This design was run with modified .lib files in place of the original ASAP7 PDK's. Gate delays, capacitances and power were changed (see the excerpt below), so these are not the results of the original ASAP7. The PDK's .lef, .gds and wire RC files are unchanged.

--- src/rtl/uart_pkg.sv ---
// rtl/uart_pkg.sv - drain FSM encoding and guard length shared by the TX FIFO
package uart_pkg;

    typedef enum logic [1:0] {
        IDLE  = 2'd0,
        GUARD = 2'd1,
        WAIT  = 2'd2
    } drain_state_t;

    localparam int GUARD_LEN = 2;
    localparam logic [1:0] GUARD_LAST = 2'(GUARD_LEN - 1);

endpackage

--- src/rtl/uart_tx_fifo_if.sv ---
// rtl/uart_tx_fifo_if.sv - host/uart_tx side signals of the TX FIFO (cts_n_i under UART_TX_FIFO_CTS_EN)
interface uart_tx_fifo_if #(
    parameter int DEPTH_LOG2 = 4
);
    logic [7:0]          wr_byte_i;
    logic                wr_en_i;
    logic                flush_i;
    logic                ovf_clr_i;
    logic [7:0]          tx_byte_o;
    logic                tx_en_o;
    logic                tx_ready_i;
    logic                full_o;
    logic                empty_o;
    logic [DEPTH_LOG2:0] level_o;
    logic                ovf_o;
`ifdef UART_TX_FIFO_CTS_EN
    logic                cts_n_i;

    modport slave (
        input  wr_byte_i, wr_en_i, flush_i, ovf_clr_i, tx_ready_i, cts_n_i,
        output tx_byte_o, tx_en_o, full_o, empty_o, level_o, ovf_o
    );
    modport master (
        output wr_byte_i, wr_en_i, flush_i, ovf_clr_i, tx_ready_i, cts_n_i,
        input  tx_byte_o, tx_en_o, full_o, empty_o, level_o, ovf_o
    );
`else
    modport slave (
        input  wr_byte_i, wr_en_i, flush_i, ovf_clr_i, tx_ready_i,
        output tx_byte_o, tx_en_o, full_o, empty_o, level_o, ovf_o
    );
    modport master (
        output wr_byte_i, wr_en_i, flush_i, ovf_clr_i, tx_ready_i,
        input  tx_byte_o, tx_en_o, full_o, empty_o, level_o, ovf_o
    );
`endif
endinterface

--- src/rtl/fifo_mem.sv ---
// rtl/fifo_mem.sv - 8-bit storage, one synchronous write port, asynchronous read
module fifo_mem #(
    parameter int AW = 4
) (
    input  logic          clk,
    input  logic          i_we,
    input  logic [AW-1:0] i_waddr,
    input  logic [7:0]    i_wdata,
    input  logic [AW-1:0] i_raddr,
    output logic [7:0]    o_rdata
);
    logic [7:0] r_mem [2**AW];

    // No reset on the array so it maps onto distributed RAM.
    always_ff @(posedge clk) begin
        if (i_we) begin
            r_mem[i_waddr] <= i_wdata;
        end
    end

    assign o_rdata = r_mem[i_raddr];

endmodule

--- src/rtl/uart_tx_fifo.sv ---
// rtl/uart_tx_fifo.sv - byte FIFO draining into uart_tx; optional CTS gating with UART_TX_FIFO_CTS_EN
module uart_tx_fifo
    import uart_pkg::*;
#(
    parameter int DEPTH_LOG2 = 4
) (
    input  logic          clk,
    input  logic          resetn,
    uart_tx_fifo_if.slave bus
);
    localparam int AW = DEPTH_LOG2;

    logic [AW:0]  r_wr_ptr;
    logic [AW:0]  r_rd_ptr;
    logic [AW:0]  w_level;
    logic         w_full;
    logic         w_empty;
    logic         w_pop;
    logic         w_wr_accept;
    logic         w_ovf_set;
    logic         w_cts_ok;
    logic [7:0]   w_rd_data;
    logic [7:0]   r_tx_byte;
    logic         r_tx_en;
    logic         r_ovf;
    logic [1:0]   r_guard_cnt;
    drain_state_t r_state;
    drain_state_t w_state_nxt;

    assign w_level = r_wr_ptr - r_rd_ptr;
    assign w_empty = (r_wr_ptr == r_rd_ptr);
    assign w_full  = (r_wr_ptr[AW] != r_rd_ptr[AW]) &&
                     (r_wr_ptr[AW-1:0] == r_rd_ptr[AW-1:0]);

    // A pop frees a slot in the same cycle, so a write into a full FIFO is kept.
    assign w_wr_accept = bus.wr_en_i && !bus.flush_i && (!w_full || w_pop);
    assign w_ovf_set   = bus.wr_en_i && !bus.flush_i && w_full && !w_pop;

`ifdef UART_TX_FIFO_CTS_EN
    logic r_cts_meta;
    logic r_cts_sync;

    always_ff @(posedge clk or negedge resetn) begin
        if (!resetn) begin
            r_cts_meta <= 1'b1;
            r_cts_sync <= 1'b1;
        end else begin
            r_cts_meta <= bus.cts_n_i;
            r_cts_sync <= r_cts_meta;
        end
    end

    assign w_cts_ok = ~r_cts_sync;
`else
    assign w_cts_ok = 1'b1;
`endif

    fifo_mem #(.AW(AW)) u_mem (
        .clk     (clk),
        .i_we    (w_wr_accept),
        .i_waddr (r_wr_ptr[AW-1:0]),
        .i_wdata (bus.wr_byte_i),
        .i_raddr (r_rd_ptr[AW-1:0]),
        .o_rdata (w_rd_data)
    );

    always_ff @(posedge clk or negedge resetn) begin
        if (!resetn) begin
            r_wr_ptr <= '0;
            r_rd_ptr <= '0;
        end else if (bus.flush_i) begin
            r_wr_ptr <= '0;
            r_rd_ptr <= '0;
        end else begin
            if (w_wr_accept) r_wr_ptr <= r_wr_ptr + (AW+1)'(1);
            if (w_pop)       r_rd_ptr <= r_rd_ptr + (AW+1)'(1);
        end
    end

    always_ff @(posedge clk or negedge resetn) begin
        if (!resetn) begin
            r_ovf <= 1'b0;
        end else if (w_ovf_set) begin
            r_ovf <= 1'b1;
        end else if (bus.ovf_clr_i) begin
            r_ovf <= 1'b0;
        end
    end

    always_comb begin
        w_state_nxt = r_state;
        w_pop       = 1'b0;
        case (r_state)
            IDLE: begin
                if (!w_empty && bus.tx_ready_i && w_cts_ok) begin
                    w_pop       = 1'b1;
                    w_state_nxt = GUARD;
                end
            end
            // tx_ready_i is ignored here while uart_tx deasserts it.
            GUARD: begin
                if (r_guard_cnt == GUARD_LAST) w_state_nxt = WAIT;
            end
            WAIT: begin
                if (bus.tx_ready_i) w_state_nxt = IDLE;
            end
            default: w_state_nxt = IDLE;
        endcase
    end

    always_ff @(posedge clk or negedge resetn) begin
        if (!resetn) begin
            r_state     <= IDLE;
            r_guard_cnt <= '0;
            r_tx_en     <= 1'b0;
            r_tx_byte   <= 8'h00;
        end else begin
            r_state     <= w_state_nxt;
            r_guard_cnt <= (r_state == GUARD) ? r_guard_cnt + 2'd1 : 2'd0;
            r_tx_en     <= w_pop;
            if (w_pop) r_tx_byte <= w_rd_data;
        end
    end

    assign bus.tx_byte_o = r_tx_byte;
    assign bus.tx_en_o   = r_tx_en;
    assign bus.full_o    = w_full;
    assign bus.empty_o   = w_empty;
    assign bus.level_o   = w_level;
    assign bus.ovf_o     = r_ovf;

endmodule
--- src/flat_wrapper.sv ---
// flat-port wrapper written by rule: the top's interface ports become plain ports
module uart_tx_fifo_flat import uart_pkg::*;
#(
    parameter int DEPTH_LOG2 = 4
)
  (clk, resetn, bus_wr_byte_i, bus_wr_en_i, bus_flush_i, bus_ovf_clr_i, bus_tx_ready_i, bus_tx_byte_o, bus_tx_en_o, bus_full_o, bus_empty_o, bus_level_o, bus_ovf_o);
  uart_tx_fifo_if #(.DEPTH_LOG2(DEPTH_LOG2)) bus_i ();
  input  logic clk;
  input  logic resetn;
  input wire logic [$bits(bus_i.wr_byte_i)-1:0] bus_wr_byte_i;
  input wire logic [$bits(bus_i.wr_en_i)-1:0] bus_wr_en_i;
  input wire logic [$bits(bus_i.flush_i)-1:0] bus_flush_i;
  input wire logic [$bits(bus_i.ovf_clr_i)-1:0] bus_ovf_clr_i;
  input wire logic [$bits(bus_i.tx_ready_i)-1:0] bus_tx_ready_i;
  output wire logic [$bits(bus_i.tx_byte_o)-1:0] bus_tx_byte_o;
  output wire logic [$bits(bus_i.tx_en_o)-1:0] bus_tx_en_o;
  output wire logic [$bits(bus_i.full_o)-1:0] bus_full_o;
  output wire logic [$bits(bus_i.empty_o)-1:0] bus_empty_o;
  output wire logic [$bits(bus_i.level_o)-1:0] bus_level_o;
  output wire logic [$bits(bus_i.ovf_o)-1:0] bus_ovf_o;
  assign bus_i.wr_byte_i = bus_wr_byte_i;
  assign bus_i.wr_en_i = bus_wr_en_i;
  assign bus_i.flush_i = bus_flush_i;
  assign bus_i.ovf_clr_i = bus_ovf_clr_i;
  assign bus_i.tx_ready_i = bus_tx_ready_i;
  assign bus_tx_byte_o = bus_i.tx_byte_o;
  assign bus_tx_en_o = bus_i.tx_en_o;
  assign bus_full_o = bus_i.full_o;
  assign bus_empty_o = bus_i.empty_o;
  assign bus_level_o = bus_i.level_o;
  assign bus_ovf_o = bus_i.ovf_o;
  uart_tx_fifo #(.DEPTH_LOG2(DEPTH_LOG2)) u_core (.clk(clk), .resetn(resetn), .bus(bus_i));
endmodule
--- config.mk ---
export PLATFORM = asap7
export DESIGN_NAME = uart_tx_fifo_flat
export DESIGN_NICKNAME = d
export VERILOG_FILES = /design/src/rtl/uart_pkg.sv /design/src/rtl/uart_tx_fifo_if.sv /design/src/rtl/fifo_mem.sv /design/src/rtl/uart_tx_fifo.sv /design/src/flat_wrapper.sv
export SDC_FILE = /design/constraint.sdc
export NUM_CORES = 1
export LEC_CHECK = 0
export ABC_AREA = 1
export BUFFER_PORTS_ARGS = -buffer_cell BUFx2_ASAP7_75t_R
export CAP_MARGIN = 20
export CORE_UTILIZATION = 35
export CORNER = TC
export DETAILED_ROUTE_END_ITERATION = 16
export HOLD_SLACK_MARGIN = 6.0
export PLACE_DENSITY = 0.56
export SLEW_MARGIN = 40
export SYNTH_ARGS = -nofsm -noshare
export SYNTH_HDL_FRONTEND = slang
export SYNTH_SLANG_ARGS = --single-unit
export TC_NLDM_LIB_FILES = /design/modified/asap7sc7p5t_AO_RVT_TT_nldm_211120.lib /design/modified/asap7sc7p5t_INVBUF_RVT_TT_nldm_220122.lib /design/modified/asap7sc7p5t_OA_RVT_TT_nldm_211120.lib /design/modified/asap7sc7p5t_SIMPLE_RVT_TT_nldm_211120.lib /design/modified/asap7sc7p5t_SEQ_RVT_TT_nldm_220123.lib
--- constraint.sdc ---
# times in ps, capacitances in fF
create_clock -name clk -period 360 [get_ports clk]
set_clock_uncertainty 5 [all_clocks]
set_input_delay 0 -clock clk [delete_from_list [all_inputs] [get_ports clk]]
set_output_delay 0 -clock clk [all_outputs]
set_load 0.5 [all_outputs]
--- asap7_excerpts/config.mk ---
# Some lines of asap7/config.mk
# The design's config.mk overrides what is set with ?=.
export DONT_USE_CELLS          = *x1p*_ASAP7* *xp*_ASAP7*
export DONT_USE_CELLS          += SDF* ICG*
export IO_PLACER_H             ?= M4
export IO_PLACER_V             ?= M5
export PLACE_DENSITY ?= 0.60
export MIN_ROUTING_LAYER       ?= M2
export MIN_CLK_ROUTING_LAYER   ?= M4
export MAX_ROUTING_LAYER       ?= M7
--- asap7_excerpts/tech.lef ---
# Some lines of asap7/lef/asap7_tech_1x_201209.lef
LAYER M2
  TYPE ROUTING ;
  DIRECTION HORIZONTAL ;
  WIDTH 0.018 ;
  PITCH 0.045 0.036 ;
END M2
LAYER M3
  TYPE ROUTING ;
  DIRECTION VERTICAL ;
  PITCH 0.036 ;
  WIDTH 0.018 ;
END M3
LAYER M4
  TYPE ROUTING ;
  DIRECTION HORIZONTAL ;
  PITCH 0.048 ;
  WIDTH 0.024 ;
END M4
LAYER M5
  TYPE ROUTING ;
  DIRECTION VERTICAL ;
  PITCH 0.048 ;
  WIDTH 0.024 ;
END M5
LAYER M6
  TYPE ROUTING ;
  DIRECTION HORIZONTAL ;
  PITCH 0.064 ;
  WIDTH 0.032 ;
END M6
LAYER M7
  TYPE ROUTING ;
  DIRECTION VERTICAL ;
  PITCH 0.064 ;
  WIDTH 0.032 ;
  TYPE ROUTING ;
  DIRECTION VERTICAL ;
END M7
# Some lines of asap7/lef/asap7sc7p5t_28_R_1x_220121a.lef
SITE asap7sc7p5t
  CLASS CORE ;
  SIZE 0.054 BY 0.270 ;
END asap7sc7p5t
--- asap7_excerpts/setRC.tcl ---
# Some lines of asap7/setRC.tcl
# kohm/um and fF/um, for estimates until the routed wires are extracted.
set_layer_rc -layer M2 -resistance 4.62311E-02 -capacitance 1.84542E-01
set_layer_rc -layer M3 -resistance 3.63251E-02 -capacitance 1.53955E-01
set_layer_rc -layer M4 -resistance 2.03083E-02 -capacitance 1.89434E-01
set_layer_rc -layer M5 -resistance 1.93005E-02 -capacitance 1.71593E-01
set_layer_rc -layer M6 -resistance 1.18619E-02 -capacitance 1.76146E-01
set_layer_rc -layer M7 -resistance 1.25311E-02 -capacitance 1.47030E-01
set_wire_rc -signal -resistance 3.23151E-02 -capacitance 1.73323E-01
set_wire_rc -clock -resistance 5.13971E-02 -capacitance 1.44549E-01
--- asap7_excerpts/modified/cells.lib ---
/* Modified .lib (not the original ASAP7 values) */
/* An excerpt, not the whole library; the values are the modified ones that the flow read. It holds,
   for a selection of cell families, the type with the most instances after synthesis of the first
   run. It also covers part of the worst setup path after layout of the first run. Delay tables are
   given for some arcs of that path, cut to the rows and columns near its slews and loads. Where
   several tables fit an arc's edges, the slowest sets its delay; tables that set no delay on this
   path are left out. Further tables are examples, with their first few index points only. All files
   have the units and conditions of the first. Other cells, attributes and tables are omitted. */
/* /design/modified/asap7sc7p5t_AO_RVT_TT_nldm_211120.lib (modified) */
library (asap7sc7p5t_AO_RVT_TT_nldm_211120) {
  delay_model : table_lookup;
  capacitive_load_unit (1,ff);
  leakage_power_unit : "1pW";
  time_unit : "1ps";
  voltage_unit : "1V";
  input_threshold_pct_fall : 50;
  input_threshold_pct_rise : 50;
  nom_voltage : 0.7;
  output_threshold_pct_fall : 50;
  output_threshold_pct_rise : 50;
  slew_lower_threshold_pct_fall : 10;
  slew_lower_threshold_pct_rise : 10;
  slew_upper_threshold_pct_fall : 90;
  slew_upper_threshold_pct_rise : 90;
  lu_table_template (delay_template_7x7_x1) {
    variable_1 : input_net_transition;
    variable_2 : total_output_net_capacitance;
  }
  power_lut_template (power_template_7x7_x1) {
    variable_1 : input_transition_time;
    variable_2 : total_output_net_capacitance;
  }
  cell (AOI21x1_ASAP7_75t_R) {
    area : 0.11664;
    leakage_power () {
      value : 100.298;
    }
    pin (Y) {
      direction : output;
      function : "(!A1 * !B) + (!A2 * !B)";
      timing () {
        related_pin : "A1";
        timing_sense : negative_unate;
        timing_type : combinational;
        cell_rise (delay_template_7x7_x1) {
          index_1 ("5, 10, 20");
          index_2 ("0.36, 0.72");
          values ( \
            "8.47071, 10.0548", \
            "9.76368, 11.3328", \
            "11.6929, 13.5818" \
          );
        }
      }
      internal_power () {
        related_pin : "B";
        when : "(!A1 * !A2)";
        rise_power (power_template_7x7_x1) {
          index_1 ("5, 10");
          index_2 ("0.36, 0.72, 1.44");
          values ( \
            "0.25873, 0.262756, 0.267668", \
            "0.25287, 0.257877, 0.262407" \
          );
        }
      }
    }
    pin (A1) {
      direction : input;
      capacitance : 0.979018;
      rise_capacitance : 0.96697;
      fall_capacitance : 0.979018;
    }
    pin (A2) {
      direction : input;
      capacitance : 0.847694;
      rise_capacitance : 0.847694;
      fall_capacitance : 0.846969;
    }
    pin (B) {
      direction : input;
      capacitance : 0.998246;
      rise_capacitance : 0.998246;
      fall_capacitance : 0.996512;
    }
  }
}
/* /design/modified/asap7sc7p5t_INVBUF_RVT_TT_nldm_220122.lib (modified) */
library (asap7sc7p5t_INVBUF_RVT_TT_nldm_211120) {
  lu_table_template (delay_template_7x7_x1) {
    variable_1 : input_net_transition;
    variable_2 : total_output_net_capacitance;
  }
  cell (BUFx2_ASAP7_75t_R) {
    area : 0.0729;
    leakage_power () {
      value : 199.182;
    }
    pin (Y) {
      direction : output;
      function : "A";
    }
    pin (A) {
      direction : input;
      capacitance : 0.45948;
      rise_capacitance : 0.45948;
      fall_capacitance : 0.459438;
    }
  }
  cell (BUFx6f_ASAP7_75t_R) {
    area : 0.1458;
    pin (Y) {
      direction : output;
      function : "A";
      timing () {
        related_pin : "A";
        timing_sense : positive_unate;
        timing_type : combinational;
        cell_rise (delay_template_7x7_x1) {
          index_1 ("10, 20, 40, 80");
          index_2 ("5.76, 11.52, 23.04");
          values ( \
            "27.6895, 33.9496, 45.6312", \
            "32.5343, 38.7685, 50.4395", \
            "39.9703, 46.273, 58.0024", \
            "50.133, 56.5453, 68.2899" \
          );
        }
      }
    }
    pin (A) {
      direction : input;
      capacitance : 1.03447;
      rise_capacitance : 1.03345;
      fall_capacitance : 1.03447;
    }
  }
  cell (INVx1_ASAP7_75t_R) {
    area : 0.04374;
    leakage_power () {
      value : 47.0661;
    }
    pin (Y) {
      direction : output;
      function : "!A";
      timing () {
        related_pin : "A";
        timing_sense : negative_unate;
        timing_type : combinational;
        cell_rise (delay_template_7x7_x1) {
          index_1 ("10, 20, 40, 80");
          index_2 ("0.72, 1.44, 2.88");
          values ( \
            "9.04733, 12.0805, 18.0054", \
            "12.0569, 15.8793, 22.0112", \
            "16.3175, 21.5265, 29.3655", \
            "21.9272, 29.2482, 40.2903" \
          );
        }
      }
    }
    pin (A) {
      direction : input;
      capacitance : 0.533138;
      rise_capacitance : 0.533138;
      fall_capacitance : 0.532896;
    }
  }
}
/* /design/modified/asap7sc7p5t_OA_RVT_TT_nldm_211120.lib (modified) */
library (asap7sc7p5t_OA_RVT_TT_nldm_211120) {
  lu_table_template (delay_template_7x7_x1) {
    variable_1 : input_net_transition;
    variable_2 : total_output_net_capacitance;
  }
  cell (OAI21x1_ASAP7_75t_R) {
    area : 0.11664;
    leakage_power () {
      value : 124.676;
    }
    pin (Y) {
      direction : output;
      function : "(!A1 * !A2) + (!B)";
      timing () {
        related_pin : "A1";
        timing_sense : negative_unate;
        timing_type : combinational;
        cell_rise (delay_template_7x7_x1) {
          index_1 ("5, 10");
          index_2 ("0.72, 1.44, 2.88");
          values ( \
            "15.704, 20.0357, 28.6325", \
            "18.0099, 22.385, 31.0361" \
          );
        }
      }
    }
    pin (A1) {
      direction : input;
      capacitance : 0.77868;
      rise_capacitance : 0.77868;
      fall_capacitance : 0.767935;
    }
    pin (A2) {
      direction : input;
      capacitance : 0.666748;
      rise_capacitance : 0.666748;
      fall_capacitance : 0.666695;
    }
    pin (B) {
      direction : input;
      capacitance : 0.875483;
      rise_capacitance : 0.873985;
      fall_capacitance : 0.875483;
    }
  }
}
/* /design/modified/asap7sc7p5t_SIMPLE_RVT_TT_nldm_211120.lib (modified) */
library (asap7sc7p5t_SIMPLE_RVT_TT_nldm_211120) {
  lu_table_template (delay_template_7x7_x1) {
    variable_1 : input_net_transition;
    variable_2 : total_output_net_capacitance;
  }
  power_lut_template (power_template_7x7_x1) {
    variable_1 : input_transition_time;
    variable_2 : total_output_net_capacitance;
  }
  cell (AND2x2_ASAP7_75t_R) {
    area : 0.08748;
    leakage_power () {
      value : 194.722;
    }
    pin (Y) {
      direction : output;
      function : "(A * B)";
      timing () {
        related_pin : "A";
        timing_sense : positive_unate;
        timing_type : combinational;
        cell_rise (delay_template_7x7_x1) {
          index_1 ("5, 10");
          index_2 ("1.44, 2.88, 5.76");
          values ( \
            "32.5719, 38.5781, 49.0133", \
            "34.6022, 40.5903, 51.0657" \
          );
        }
      }
    }
    pin (A) {
      direction : input;
      capacitance : 0.367328;
      rise_capacitance : 0.367328;
      fall_capacitance : 0.357278;
    }
    pin (B) {
      direction : input;
      capacitance : 0.400005;
      rise_capacitance : 0.399779;
      fall_capacitance : 0.400005;
    }
  }
  cell (FAx1_ASAP7_75t_R) {
    area : 0.20412;
    leakage_power () {
      value : 339.502;
    }
    pin (CON) {
      direction : output;
      function : "(!A * !B) + (!A * !CI) + (!B * !CI)";
      timing () {
        related_pin : "A";
        timing_sense : negative_unate;
        timing_type : combinational;
        when : "(!B * CI)";
        cell_fall (delay_template_7x7_x1) {
          index_1 ("40, 80");
          index_2 ("0.72, 1.44");
          values ( \
            "27.8142, 33.5498", \
            "35.1107, 42.0413" \
          );
        }
      }
    }
    pin (SN) {
      direction : output;
      function : "(A * B * !CI) + (A * !B * CI) + (!A * B * CI) + (!A * !B * !CI)";
    }
    pin (A) {
      direction : input;
      capacitance : 1.2606;
      rise_capacitance : 1.25807;
      fall_capacitance : 1.2606;
    }
    pin (B) {
      direction : input;
      capacitance : 1.37773;
      rise_capacitance : 1.37714;
      fall_capacitance : 1.37773;
    }
    pin (CI) {
      direction : input;
      capacitance : 1.03118;
      rise_capacitance : 1.02969;
      fall_capacitance : 1.03118;
    }
  }
  cell (NAND2x1_ASAP7_75t_R) {
    area : 0.08748;
    leakage_power () {
      value : 73.9008;
    }
    pin (Y) {
      direction : output;
      function : "(!A) + (!B)";
      timing () {
        related_pin : "A";
        timing_sense : negative_unate;
        timing_type : combinational;
        cell_rise (delay_template_7x7_x1) {
          index_1 ("5, 10, 20");
          index_2 ("0.72, 1.44, 2.88");
          values ( \
            "10.5846, 13.6081, 19.5053", \
            "12.3343, 15.4571, 21.3345", \
            "16.0657, 19.1296, 25.0799" \
          );
        }
      }
      internal_power () {
        related_pin : "B";
        rise_power (power_template_7x7_x1) {
          index_1 ("5, 10, 20");
          index_2 ("0.72, 1.44");
          values ( \
            "0.170628, 0.177415", \
            "0.163915, 0.169233", \
            "0.157274, 0.161321" \
          );
        }
      }
    }
    pin (A) {
      direction : input;
      capacitance : 1.00999;
      rise_capacitance : 1.00999;
      fall_capacitance : 0.97305;
    }
    pin (B) {
      direction : input;
      capacitance : 1.01014;
      rise_capacitance : 1.00862;
      fall_capacitance : 1.01014;
    }
  }
  cell (NOR2x1_ASAP7_75t_R) {
    area : 0.08748;
    leakage_power () {
      value : 130.48;
    }
    pin (Y) {
      direction : output;
      function : "(!A * !B)";
      timing () {
        related_pin : "A";
        timing_sense : negative_unate;
        timing_type : combinational;
        cell_rise (delay_template_7x7_x1) {
          index_1 ("5, 10");
          index_2 ("0.72, 1.44");
          values ( \
            "10.6356, 13.8507", \
            "12.3586, 15.5991" \
          );
        }
      }
    }
    pin (A) {
      direction : input;
      capacitance : 0.941278;
      rise_capacitance : 0.905918;
      fall_capacitance : 0.941278;
    }
    pin (B) {
      direction : input;
      capacitance : 0.956149;
      rise_capacitance : 0.956149;
      fall_capacitance : 0.953827;
    }
  }
  cell (OR3x1_ASAP7_75t_R) {
    area : 0.08748;
    leakage_power () {
      value : 156.083;
    }
    pin (Y) {
      direction : output;
      function : "(A) + (B) + (C)";
      timing () {
        related_pin : "A";
        timing_sense : positive_unate;
        timing_type : combinational;
        cell_rise (delay_template_7x7_x1) {
          index_1 ("5, 10, 20");
          index_2 ("0.72, 1.44");
          values ( \
            "19.9571, 24.5475", \
            "22.4706, 27.0524", \
            "26.7831, 31.376" \
          );
        }
      }
    }
    pin (A) {
      direction : input;
      capacitance : 0.431802;
      rise_capacitance : 0.431802;
      fall_capacitance : 0.430271;
    }
    pin (B) {
      direction : input;
      capacitance : 0.403735;
      rise_capacitance : 0.395472;
      fall_capacitance : 0.403735;
    }
    pin (C) {
      direction : input;
      capacitance : 0.403944;
      rise_capacitance : 0.39491;
      fall_capacitance : 0.403944;
    }
  }
  cell (TIEHIx1_ASAP7_75t_R) {
    area : 0.04374;
    leakage_power () {
      value : 0.73654;
    }
    pin (H) {
      direction : output;
      function : "1";
    }
  }
  cell (XOR2x2_ASAP7_75t_R) {
    area : 0.16038;
    leakage_power () {
      value : 251.26;
    }
    pin (Y) {
      direction : output;
      function : "(A * !B) + (!A * B)";
      timing () {
        related_pin : "A";
        timing_sense : negative_unate;
        timing_type : combinational;
        when : "B";
        cell_rise (delay_template_7x7_x1) {
          index_1 ("40, 80");
          index_2 ("1.44, 2.88");
          values ( \
            "76.4463, 83.3277", \
            "89.9874, 96.8328" \
          );
        }
      }
    }
    pin (A) {
      direction : input;
      capacitance : 0.644586;
      rise_capacitance : 0.587403;
      fall_capacitance : 0.644586;
    }
    pin (B) {
      direction : input;
      capacitance : 0.680422;
      rise_capacitance : 0.680422;
      fall_capacitance : 0.675036;
    }
  }
}
/* /design/modified/asap7sc7p5t_SEQ_RVT_TT_nldm_220123.lib (modified) */
library (asap7sc7p5t_SEQ_RVT_TT_nldm_220123) {
  lu_table_template (delay_template_7x7) {
    variable_1 : input_net_transition;
    variable_2 : total_output_net_capacitance;
  }
  power_lut_template (passive_power_template_7x1) {
    variable_1 : input_transition_time;
  }
  cell (DFFASRHQNx1_ASAP7_75t_R) {
    area : 0.37908;
    pin (QN) {
      direction : output;
      function : "IQN";
      timing () {
        related_pin : "CLK";
        timing_sense : non_unate;
        timing_type : rising_edge;
        cell_fall (delay_template_7x7) {
          index_1 ("20, 40");
          index_2 ("1.44, 2.88");
          values ( \
            "95.4575, 109.182", \
            "104.012, 117.741" \
          );
        }
      }
    }
    pin (CLK) {
      direction : input;
      capacitance : 0.370319;
      rise_capacitance : 0.370319;
      fall_capacitance : 0.368877;
    }
    pin (D) {
      direction : input;
      capacitance : 0.449343;
      rise_capacitance : 0.449343;
      fall_capacitance : 0.447004;
    }
    pin (RESETN) {
      direction : input;
      capacitance : 0.591832;
      rise_capacitance : 0.591832;
      fall_capacitance : 0.589859;
    }
    pin (SETN) {
      direction : input;
      capacitance : 0.86356;
      rise_capacitance : 0.861792;
      fall_capacitance : 0.86356;
    }
    ff (IQN,IQNN) {
      clear : "!SETN";
      clocked_on : "CLK";
      next_state : "!D";
      preset : "!RESETN";
    }
  }
  cell (DFFHQNx1_ASAP7_75t_R) {
    area : 0.2916;
    leakage_power () {
      value : 170.005;
    }
    pin (QN) {
      direction : output;
      function : "IQN";
    }
    pin (CLK) {
      direction : input;
      capacitance : 0.379789;
      rise_capacitance : 0.379574;
      fall_capacitance : 0.379789;
      internal_power () {
        when : "(!D * !QN)";
        fall_power (passive_power_template_7x1) {
          index_1 ("5, 10");
          values ( \
            "0.516453, 0.513365" \
          );
        }
      }
    }
    pin (D) {
      direction : input;
      capacitance : 0.447058;
      rise_capacitance : 0.447058;
      fall_capacitance : 0.444565;
    }
    ff (IQN,IQNN) {
      clocked_on : "CLK";
      next_state : "!D";
    }
  }
}
# results with the modified .lib
Word-level counts from Yosys, hierarchy flattened
Memory sizes are Yosys's and may differ from the RTL's. A register that Yosys moved wholly into a read port is not among the register bits.
Cells that the tools add are included.
{ "word_totals": {"output_inout_bits": 17, "mem_bits_rw": 128, "inputBits": 14, "romBits": 0, "latchBits": 0, "register_bits": 16, "mem_count": 1} }
{ "op_classes": {"n_mux": 15, "mul": 0, "n_addsub": 4, "n_reduce_logical": 17, "bitwise": 0, "eq_ne": 9, "div": 0, "shift": 0, "magnitude_cmp": 0} }
{ "memory_table": {"columns": ["name", "words", "word_bits", "rd", "rd_ports_with_merged_regs", "wr", "line_no", "text"], "rows": [
  ["u_core.u_mem.r_mem", 16, 8, 1, 1, 1, "fifo_mem.sv:12", "logic [7:0] r_mem [2**AW];"]
]} }
{ "op_table": {"columns": ["cell", "count"], "rows": [
  ["5-bit 2-to-1 mux", 4],
  ["5-bit by 1-bit adder with 5-bit output, second input constant", 2],
  ["2-bit 2-to-1 mux", 4],
  ["1-bit logical AND", 6],
  ["1-bit 2-to-1 mux", 6],
  ["2-bit case mux with 3 select lines", 1],
  ["2-bit nonzero test", 3],
  ["5-bit == test", 1],
  ["1-bit logical NOT", 5],
  ["5-bit subtractor", 1],
  ["2-bit by 1-bit == test with 1-bit output, second input constant", 2],
  ["4-bit == test", 1],
  ["2-bit by 1-bit inequality test with 1-bit output, second input constant", 2],
  ["3-bit AND reduction", 1],
  ["2-bit by 1-bit adder with 2-bit output, second input constant", 1],
  ["2-bit == test, second input constant", 1],
  ["2-bit logical NOT", 1],
  ["2-bit inequality test, second input constant", 1],
  ["1-bit logical OR", 1],
  ["1-bit inequality test", 1]
]} }

Longest topological paths before layout
Gate-level depths: netlist of the first run.
{ "depth": {"ltp_word": 9, "depth_mapped": 13, "depth_no_buf": 10} }

Modules after synthesis
A second synthesis of the first run with hierarchy kept.
{ "hier_totals": {"hier_cells": 988, "area_unflattened_um2": 132.430} }
{ "by_module_without_submodules": {"columns": ["module", "cells_per_inst", "area_per_inst_um2", "seq_area_each_um2", "n_inst"], "rows": [
  ["fifo_mem", 829, 110.327, 37.325, 1],
  ["uart_tx_fifo", 159, 22.103, 9.098, 1]
]} }

Worst setup path before layout of the first run
No wires, ideal clock.
{ "synth_path": {"path_type": "flip-flop to flip-flop", "start": "register u_core.r_rd_ptr[1]", "end": "memory u_core.u_mem.r_mem[0][0]", "stages_incl_launch_ff": 14, "period_less_slack_ps": 418.4, "path_buffers": 4, "setup_ps": 31.1, "arrival_time_ps": 382.3, "path_slack_ps": -58.4, "path_cell_list": "DFFASRHQNx1 BUFx4f INVx2 NAND2x1 NAND2x1 NAND2x2 NOR3x2 AOI21x1 BUFx6f BUFx12f BUFx12f AOI21x1 INVx1 NAND2x1"} }
{ "synth_via": {"word_cells_on_any_way": 12} }
{ "synth_lines": {"columns": ["element", "line_no", "text"], "rows": [
  ["start, declared", "uart_tx_fifo.sv:14", "logic [AW:0] r_rd_ptr;"],
  ["start signal, assigned", "uart_tx_fifo.sv:76", "if (w_pop) r_rd_ptr <= r_rd_ptr + (AW+1)'(1);"],
  ["4-bit == test", "uart_tx_fifo.sv:33", "(r_wr_ptr[AW-1:0] == r_rd_ptr[AW-1:0]);"],
  ["1-bit logical AND", "uart_tx_fifo.sv:32", "assign w_full = (r_wr_ptr[AW] != r_rd_ptr[AW]) &&"],
  ["via bus_full_o", "flat_wrapper.sv:17", "output wire logic [$bits(bus_i.full_o)-1:0] bus_full_o;"],
  ["1-bit logical NOT", "uart_tx_fifo.sv:36", "assign w_wr_accept = bus.wr_en_i && !bus.flush_i && (!w_full || w_pop);"],
  ["1-bit logical OR", "uart_tx_fifo.sv:36", null],
  ["1-bit logical AND", "uart_tx_fifo.sv:36", null],
  ["1-bit 2-to-1 mux", "fifo_mem.sv:16", "if (i_we) begin"],
  ["1-bit 2-to-1 mux (implied by the code)", "fifo_mem.sv:17", "r_mem[i_waddr] <= i_wdata;"],
  ["end, declared", "fifo_mem.sv:12", null]
]} }
The timed path passes the listed nets, and every way through them passes these cells.

Final worst setup path of the first run
{ "layout_path": {"start": "register u_core.r_rd_ptr[2]", "end": "output bus_level_o[4]"} }
{ "layout_via": {"elab_chain_len": 1} }
{ "layout_rtl": {"columns": ["element", "line_no", "text"], "rows": [
  ["5-bit subtractor", "uart_tx_fifo.sv:30", "assign w_level = r_wr_ptr - r_rd_ptr;"],
  ["end, declared", "flat_wrapper.sv:19", "output wire logic [$bits(bus_i.level_o)-1:0] bus_level_o;"]
]} }
No other way between the ends.

The excerpt's cells in the synthesized netlist of the first run
{ "synth_cells_by_type": {"columns": ["cell", "count", "area_um2"], "rows": [
  ["AOI21x1", 225, 26.244],
  ["INVx1", 196, 8.573],
  ["NAND2x1", 192, 16.796],
  ["DFFHQNx1", 128, 37.325],
  ["BUFx2", 46, 3.353],
  ["NOR2x1", 35, 3.062],
  ["DFFASRHQNx1", 24, 9.098],
  ["AND2x2", 17, 1.487],
  ["XOR2x2", 6, 0.962],
  ["OAI21x1", 4, 0.467],
  ["FAx1", 3, 0.612],
  ["BUFx6f", 2, 0.292],
  ["OR3x1", 1, 0.087],
  ["TIEHIx1", 1, 0.044],
  ["other types (17)", 275, 38.666],
  ["total", 1155, 147.068]
]} }

Slew, load and delay along the final worst setup path of the first run
With extracted wires. A load is pins plus wire; the timer also models wire resistance, so a delay can differ from the table's value at that load.
{ "layout_launch": {"path_type": "flip-flop to output port", "launch_clk_at_ps": 126.8} }
{ "layout_path_arcs": {"columns": ["cell", "pins", "edges", "input_wire_delay_ps", "input_transition_ps", "load_cap_fF", "cell_delay_ps"], "rows": [
  ["DFFASRHQNx1", "CLK -> QN", "rise -> fall", 0.0, 23.6, 1.96, 101.9],
  ["INVx1", "A -> Y", "fall -> rise", 0.2, 48.5, 2.17, 27.4],
  ["BUFx6f", "A -> Y", "rise -> rise", 0.2, 32.7, 16.09, 46.6],
  ["FAx1", "A -> CON", "rise -> fall", 2.3, 44.8, 0.65, 28.1],
  ["INVx1", "A -> Y", "fall -> rise", 0.1, 36.6, 1.13, 18.4],
  ["FAx1", "CI -> CON", "rise -> fall", 0.1, 20.6, 1.33, 27.7],
  ["XOR2x2", "A -> Y", "fall -> rise", 0.2, 48.4, 0.61, 75.3],
  ["BUFx3", "A -> Y", "rise -> rise", 0.0, 18.0, 0.87, 27.6]
]} }
{ "layout_path_end": {"arrival_time_ps": 482.9, "required_ps": 355.0, "path_slack_ps": -127.9} }

# results with the modified .lib
==> results of run 1 <==
==> worst max-delay path, stage by stage (launching register included) <==
cell	delay, ps
DFFASRHQNx1	102
INVx1	27
BUFx6f	47
FAx1	28
INVx1	18
FAx1	28
XOR2x2	75
BUFx3	28
==> logic make-up after synthesis <==
kind of cell	count (synthesis)
AO/OA/AOI/OAI	298
XOR/XNOR	7
adder cells (fa/ha/maj)	3
buffers and inverters	311
flip-flops	152
other	1
AND/OR/NAND/NOR	383
==> state kept, by name (all words and copies together) (netlist names) <==
name,cells
u_core.bus.tx_byte_o,8
u_core.bus.tx_en_o,1
u_core.r_state,2
u_core.bus.ovf_o,1
u_core.r_rd_ptr,5
u_core.r_wr_ptr,5
u_core.r_guard_cnt,2
u_core.u_mem.r_mem,128
==> cell type report <==
| cell class | count | area share [%] |
|---|---|---|
| Inverter | 202 | 4.81 |
| Timing Repair Buffer | 283 | 19.7 |
| Sequential cell | 152 | 24.6 |
| Clock inverter | 9 | 0.409 |
| Multi-Input combinational cell | 692 | 45.3 |
| Tie cell | 24 | 0.556 |
| Clock buffer | 23 | 2.28 |
| Tap cell | 150 | 2.32 |
==> metal layers <==
metal	GRT usage [%]	vias up	share of wire (%)
M1	-	3976	-
M2	20.4	5592	44
M3	15.5	378	49
M4	1.52	25	5.9
M5	1.26	0	0.88
M6	0	0	0
M7	0	-	0
==> what timing repair did <==
item | in CTS | in global routing
setup buffers | 28 | 8
cloned | 24 | 4
hold buffers | 56 | 1
resized for setup | 179 | 63
endpoints found under the setup margin | 156 | 156
endpoints found under the hold margin | 163 | 3
pin swaps | 68 | 93
==> power by group through the flow <==
stage | clock, mW | combinational (mW) | sequential (mW)
2_1_floorplan | 0 | 0.613 | 0.696
3_3_place_gp | 0 | 0.788 | 0.707
3_5_place_dp | 0 | 0.802 | 0.708
4_1_cts | 0.608 | 1.01 | 0.687
5_1_grt | 0.626 | 1.15 | 0.695
6_report | 0.603 | 1.10 | 0.687
==> stage by stage <==
step | utilization, % | worst slack (ps)
after global routing | 45.6 | -153
after floorplan | - | -54.9
after CTS | 44.3 | -131
after global placement | 38.1 | -61.4
after detailed placement | 38.5 | -65.5
final | 45.6 | -128
==> final timing paths <==
path	to	slack, ps	depth (start not counted)
worst max register to register	u_core.bus.tx_byte_o[3]	-102	13
worst max-delay path	bus_level_o[4]	-128	7
worst min register to register	u_core.u_mem.r_mem[7][2]	80	3
min in group asynchronous	u_core.r_guard_cnt[1]	18	7
worst min-delay path	u_core.u_mem.r_mem[10][5]	16	7
max in group asynchronous	u_core.r_wr_ptr[0]	280	7
==> cell usage in the layout (no fill, tap or decap) <==
cell type,instances
FAx1,3
AND3x1,1
BUFx3,65
NAND2x2,4
XNOR2x2,1
BUFx4f,3
NAND2x1,190
BUFx2,81
AOI21x1,226
OAI22x1,1
INVx5,2
NOR3x2,1
BUFx12f,49
NAND3x2,48
OAI21x1,4
AO221x1,8
BUFx6f,85
INVx2,11
BUFx10,18
AO21x1,58
BUFx8,2
NOR2x1,27
XOR2x2,6
INVx1,188
OR3x1,1
INVx4,4
TIEHIx1,24
INVx3,6
BUFx4,3
OA21x2,2
DFFHQNx1,128
DFFASRHQNx1,24
AND2x2,17
NOR2x2,9
NAND3x1,85
==> results.md, run 1 <==
- M3 wire len: about 1600 um
- Share of the synthesized area in the top cell type: 25.4%
- CP max FO: 13
- Final Wtd Congestion: between 0.5 and 0.6
- Post-Layout Cell Count: 1535
- Worst Hold Margin: 16.2 ps
- Total area of sequential cells: 46.4 um^2
- Mapped Cells: 1155
- Max-cap violations: 0
- Total power: 2.39 mW
- Post-detail-place hpwl: between 2000 and 2500 um
- Complex-gate fraction of the synthesized area: 22.6%
- Final Hold Viols: 0
- Die Ht: roughly 22 um
- CTS tree: built
- Adder-cell share of the synthesized area: 0.416%
- Pre-antenna DRT Iters: 3
- Synth Flop Type: DFFHQNx1
- Area leader, netlist: DFFHQNx1
- Fillers: ~2000
- CTS H-tree lvls: 4
- CP startpoint kind: flip-flop
- Number of DRC markers in iteration 0: around 160
- Outcome: finished with violations
- Final Setup Violations: about 160
- P_leak: roughly 200 nW
- F_max: between 2000 and 2500 MHz
- N_diodes: 0
- Avg Inst Size Synth: 0.127 um^2
- Largest family of logic cells by synthesized area: simple AND/OR/NAND/NOR gates
- Clock group share of total power: 25.3%
- TritonCTS Buffers: 17
- YS warnings: 1
- Largest net degree at the start of global routing: 35
- Starting Density: around 35%
- Share of post-route cells with drive strength above 1: 30.1%
- Switching Fraction: 31.1%
- M4 wire length: 195 um
- Final nets: 1389
- Std-Cell Rows: 75
- Period Utilization, post-route: 136%
- Final setup TNS: -11972 ps
- Pwr/cell area: 12600 nW/um^2
- Port-buffer cells: 30
- Maximum vdd drop: 5580 uV
- Dpl cell area: between 150 and 200 um^2
- Sink Count: 152
- Vias/cell: 6.50
- Area of the mapped netlist: between 100 and 150 um^2
- Final WL: 3300 um
- First-pass GRT wire length: roughly 5000 um
- Sequential cell area fraction in the yosys report: approximately a third
- Max Slew Vio Count: 0
- WS Path Type: reg -> out
- Seq pwr share: 28.8%
- Synth area leaders: DFFHQNx1, AOI21x1, NAND3x1
- Avg WL per Cell: between 2 and 2.5 um
- Placed insts: roughly 1400
- Combinational power share: 46.0%
- Critical Path RT: 355 ps
- DRC errors left: 0
- Seq cells post-synth: roughly 150
- XOR/XNOR Fraction of Synth Area: 0.763%
- Unrepaired setup endpoints after global routing: yes
- Worst min-delay path class: in -> reg
- Synth top cells by count: AOI21x1, INVx1, NAND2x1, NAND3x1, DFFHQNx1
- Vias: 9971
- Sw Pwr: roughly 0.74 mW
- Hold_sp: bus_wr_byte_i[5]
- Worst slew pin tran: about 180 ps
- Violated checks: setup timing
- Vias in the first global route: 9007
- Area growth syn-to-layout: 28.4%
- Fraction of registers with async set or reset after synthesis: 15.8%
- Post-route setup slack: -128 ps
- GRT overflow: 0
- Multi-input combinational cell area: 85.6 um^2
- Critical path data arrival time: approximately 480 ps
- Setup crit start: u_core.r_rd_ptr[2]
- Cell-internal power: 1.64 mW
- Worst rel slew slack: approximately 44%
- I/O pins: 31
- RR Startpoint: u_core.r_rd_ptr[0]
- Final instance area: 189 um^2
- Clock Root Buffer: BUFx4
- Total die area: 506 um^2
- Clock Latency Late Sink: 127 ps
- Final min period: around 500 ps
- ANT nets after route: 0
- Simple-Gate Fraction of Synth Area: 29.6%
- DRT M2 WL: 1460 um
- Clock tree buffer depth: 2
- Core Box Area: 414 um^2
- Most instantiated library cell after synthesis: AOI21x1
- Die Wd: 22.5 um
- Overall routing resource usage: a little under 8%
- Worst-path clk slew: 24 ps
- Synth cell types: 31
- Critical Path Sink Type: primary output
Note: power is estimated with default switching activity, not from simulation.
==> run 2: changes to the inputs <==
--- a/config.mk
+++ b/config.mk
@@ -12,6 +12,7 @@
 export CORNER = TC
 export DETAILED_ROUTE_END_ITERATION = 16
 export HOLD_SLACK_MARGIN = 6.0
+export MAX_ROUTING_LAYER = M5
 export PLACE_DENSITY = 0.56
 export SLEW_MARGIN = 40
 export SYNTH_ARGS = -nofsm -noshare
# results with the modified .lib
==> run 2 against run 1 <==
Net effect: the run still ends with setup timing unresolved; worst setup slack gained 0.61 ps; critical path depth is the same; via count grew 0.15%; non-clock buffer count grew 2; design area grew 0.39%; critical endpoint unchanged; largest cell class unchanged; largest power group unchanged.
==> results.md, run 2 (synthesized netlist as in run 1, its figures left out) <==
- F_max: 2050 MHz
- Violated checks: setup timing
- Overall routing resource usage: 11.0%
- Starting Density: 35.5%
- Worst slew pin tran: 153 ps
- Clock tree buffer depth: 2
- TritonCTS Buffers: 17
- Post-route setup slack: -127 ps
- Final setup TNS: -14431 ps
- Final nets: ~1400
- Final Wtd Congestion: 0.646
- CP startpoint kind: flip-flop
- Most common cell after layout, fill and taps aside: AOI21x1
- Avg WL per Cell: 2.24 um
- Crit-path slowest cell: DFFASRHQNx1
- Area growth syn-to-layout: 28.9%
- Core Box Area: 414 um^2
- Pre-antenna DRT Iters: 4
- Share of post-route cells with drive strength above 1: 30.5%
- Critical Path RT: 355 ps
- Commonest cells after routing, fill and taps aside: AOI21x1, NAND2x1, INVx1, DFFHQNx1, NAND3x1
- Vias: approximately 10000
- Max Slew Vio Count: 0
- Cells along the critical path: BUFx6f -> FAx1 -> FAx1 -> INVx1 -> FAx1 -> XOR2x2 -> BUFx3
- Die Wd: ~22 um
- Outcome: finished with violations
- GRT overflow: 0
- Crit path max-delay family: flip-flops
- Clock Latency Late Sink: 128 ps
- Clock Root Buffer: BUFx4
- DRC errors left: 0
- Port-buffer cells: 30
- Critical path data arrival time: 482 ps
- Number of DRC markers in iteration 0: 160
- Largest net degree at the start of global routing: 25
- Bufs and invs on worst path: 3
- CTS H-tree lvls: 4
- Die Ht: around 22 um
- Final Setup Violations: 156
- First-pass GRT wire length: between 5000 and 6000 um
- P_leak: 210 nW
- Largest reg by FF count: u_core.u_mem.r_mem
- Final WL: 3440 um
- Setup slack, reg-to-reg: -120 ps
- Final min period: 487 ps
- Unrepaired setup endpoints after global routing: yes
- Pwr/cell area: 12900 nW/um^2
- I/O pins: 31
- Max-cap violations: 0
- Most used cell, CP: FAx1
- Total die area: 506 um^2
- Worst Hold Margin: 13.6 ps
- ANT nets after route: 0
- WS Path Type: reg -> out
- Worst min-delay path class: in -> reg
- CTS tree: built
- Period Utilization, post-route: 135%
- Total power: 2.45 mW
- Vias/cell: roughly 6.5
- Std-Cell Rows: 75
- Sink Count: 152
- Critical Path Sink Type: primary output
- N_diodes: 0
- Post-detail-place hpwl: 2200 um
- Vias in the first global route: 9297
- Critical Path Max Stage Delay: between 100 and 150 ps
- Max reg flops: 128
- Worst-path clk slew: 24 ps
- Worst rel slew slack: 52.1%
- CP max FO: 2
- Maximum vdd drop: 5880 uV
- Final Hold Viols: 0
-- run 2: metal layers --
metal	wire (um)	track usage [%]	up-vias
M7	0	-	-
M6	0	-	0
M5	35	1.21	0
M4	231	1.89	37
M3	1690	17.0	358
M2	1480	20.9	5607
M1	-	-	3984
-- run 2: stage by stage --
step	utilization, %	cell area, um^2	worst slack, ps	std cells
after global placement	37.9	157	-57.6	1372
after detailed placement	38.4	159	-61.5	1384
final	45.7	190	-127	1536
after CTS	45.3	188	-127	1537
after global routing	45.7	190	-150	1536
after floorplan	-	150	-54.9	1178
-- run 2: final timing paths --
path / depth (start not counted) / to / from
worst max-delay path: 7 / bus_level_o[4] / u_core.r_rd_ptr[1]
worst min-delay path: 7 / u_core.u_mem.r_mem[10][6] / bus_wr_byte_i[6]
worst max register to register: 13 / u_core.u_mem.r_mem[9][0] / u_core.r_rd_ptr[0]
worst min register to register: 3 / u_core.u_mem.r_mem[13][0] / u_core.u_mem.r_mem[13][0]
max in group asynchronous: 7 / u_core.bus.tx_byte_o[5] / resetn
min in group asynchronous: 7 / u_core.bus.ovf_o / resetn
-- run 2: final cells by class --
cell class | instances | area (um^2)
clock buffers | 24 | 4.80
repair buffers | 285 | 38.2
flip-flops and latches | 152 | 46.4
clock inverters | 7 | 0.598
fillers | 2003 | 225
tie cells | 24 | 1.05
well taps | 150 | 4.37
multi-input cells | 692 | 84.8
inverters | 202 | 9.29
-- run 2: what timing repair did --
action / 4_1_cts / 5_1_grt
cloned: 36 / 0
resized for setup: 217 / 49
hold endpoints to repair: 162 / 9
setup buffers: 32 / 11
endpoints found under the setup margin: 155 / 156
pin swaps: 81 / 54
hold buffers: 56 / 1
-- run 2: power breakdown --
group	internal, mW	switching [mW]
clock	0.470	0.183
sequential	0.607	0.0796
combinational	0.620	0.489
-- run 2: tightest hold or removal path, cell delays in order --
cell     delay [ps]
BUFx2            22
BUFx2            27
BUFx2            26
BUFx2            27
BUFx2            37
NAND3x1          21
NAND2x1           9
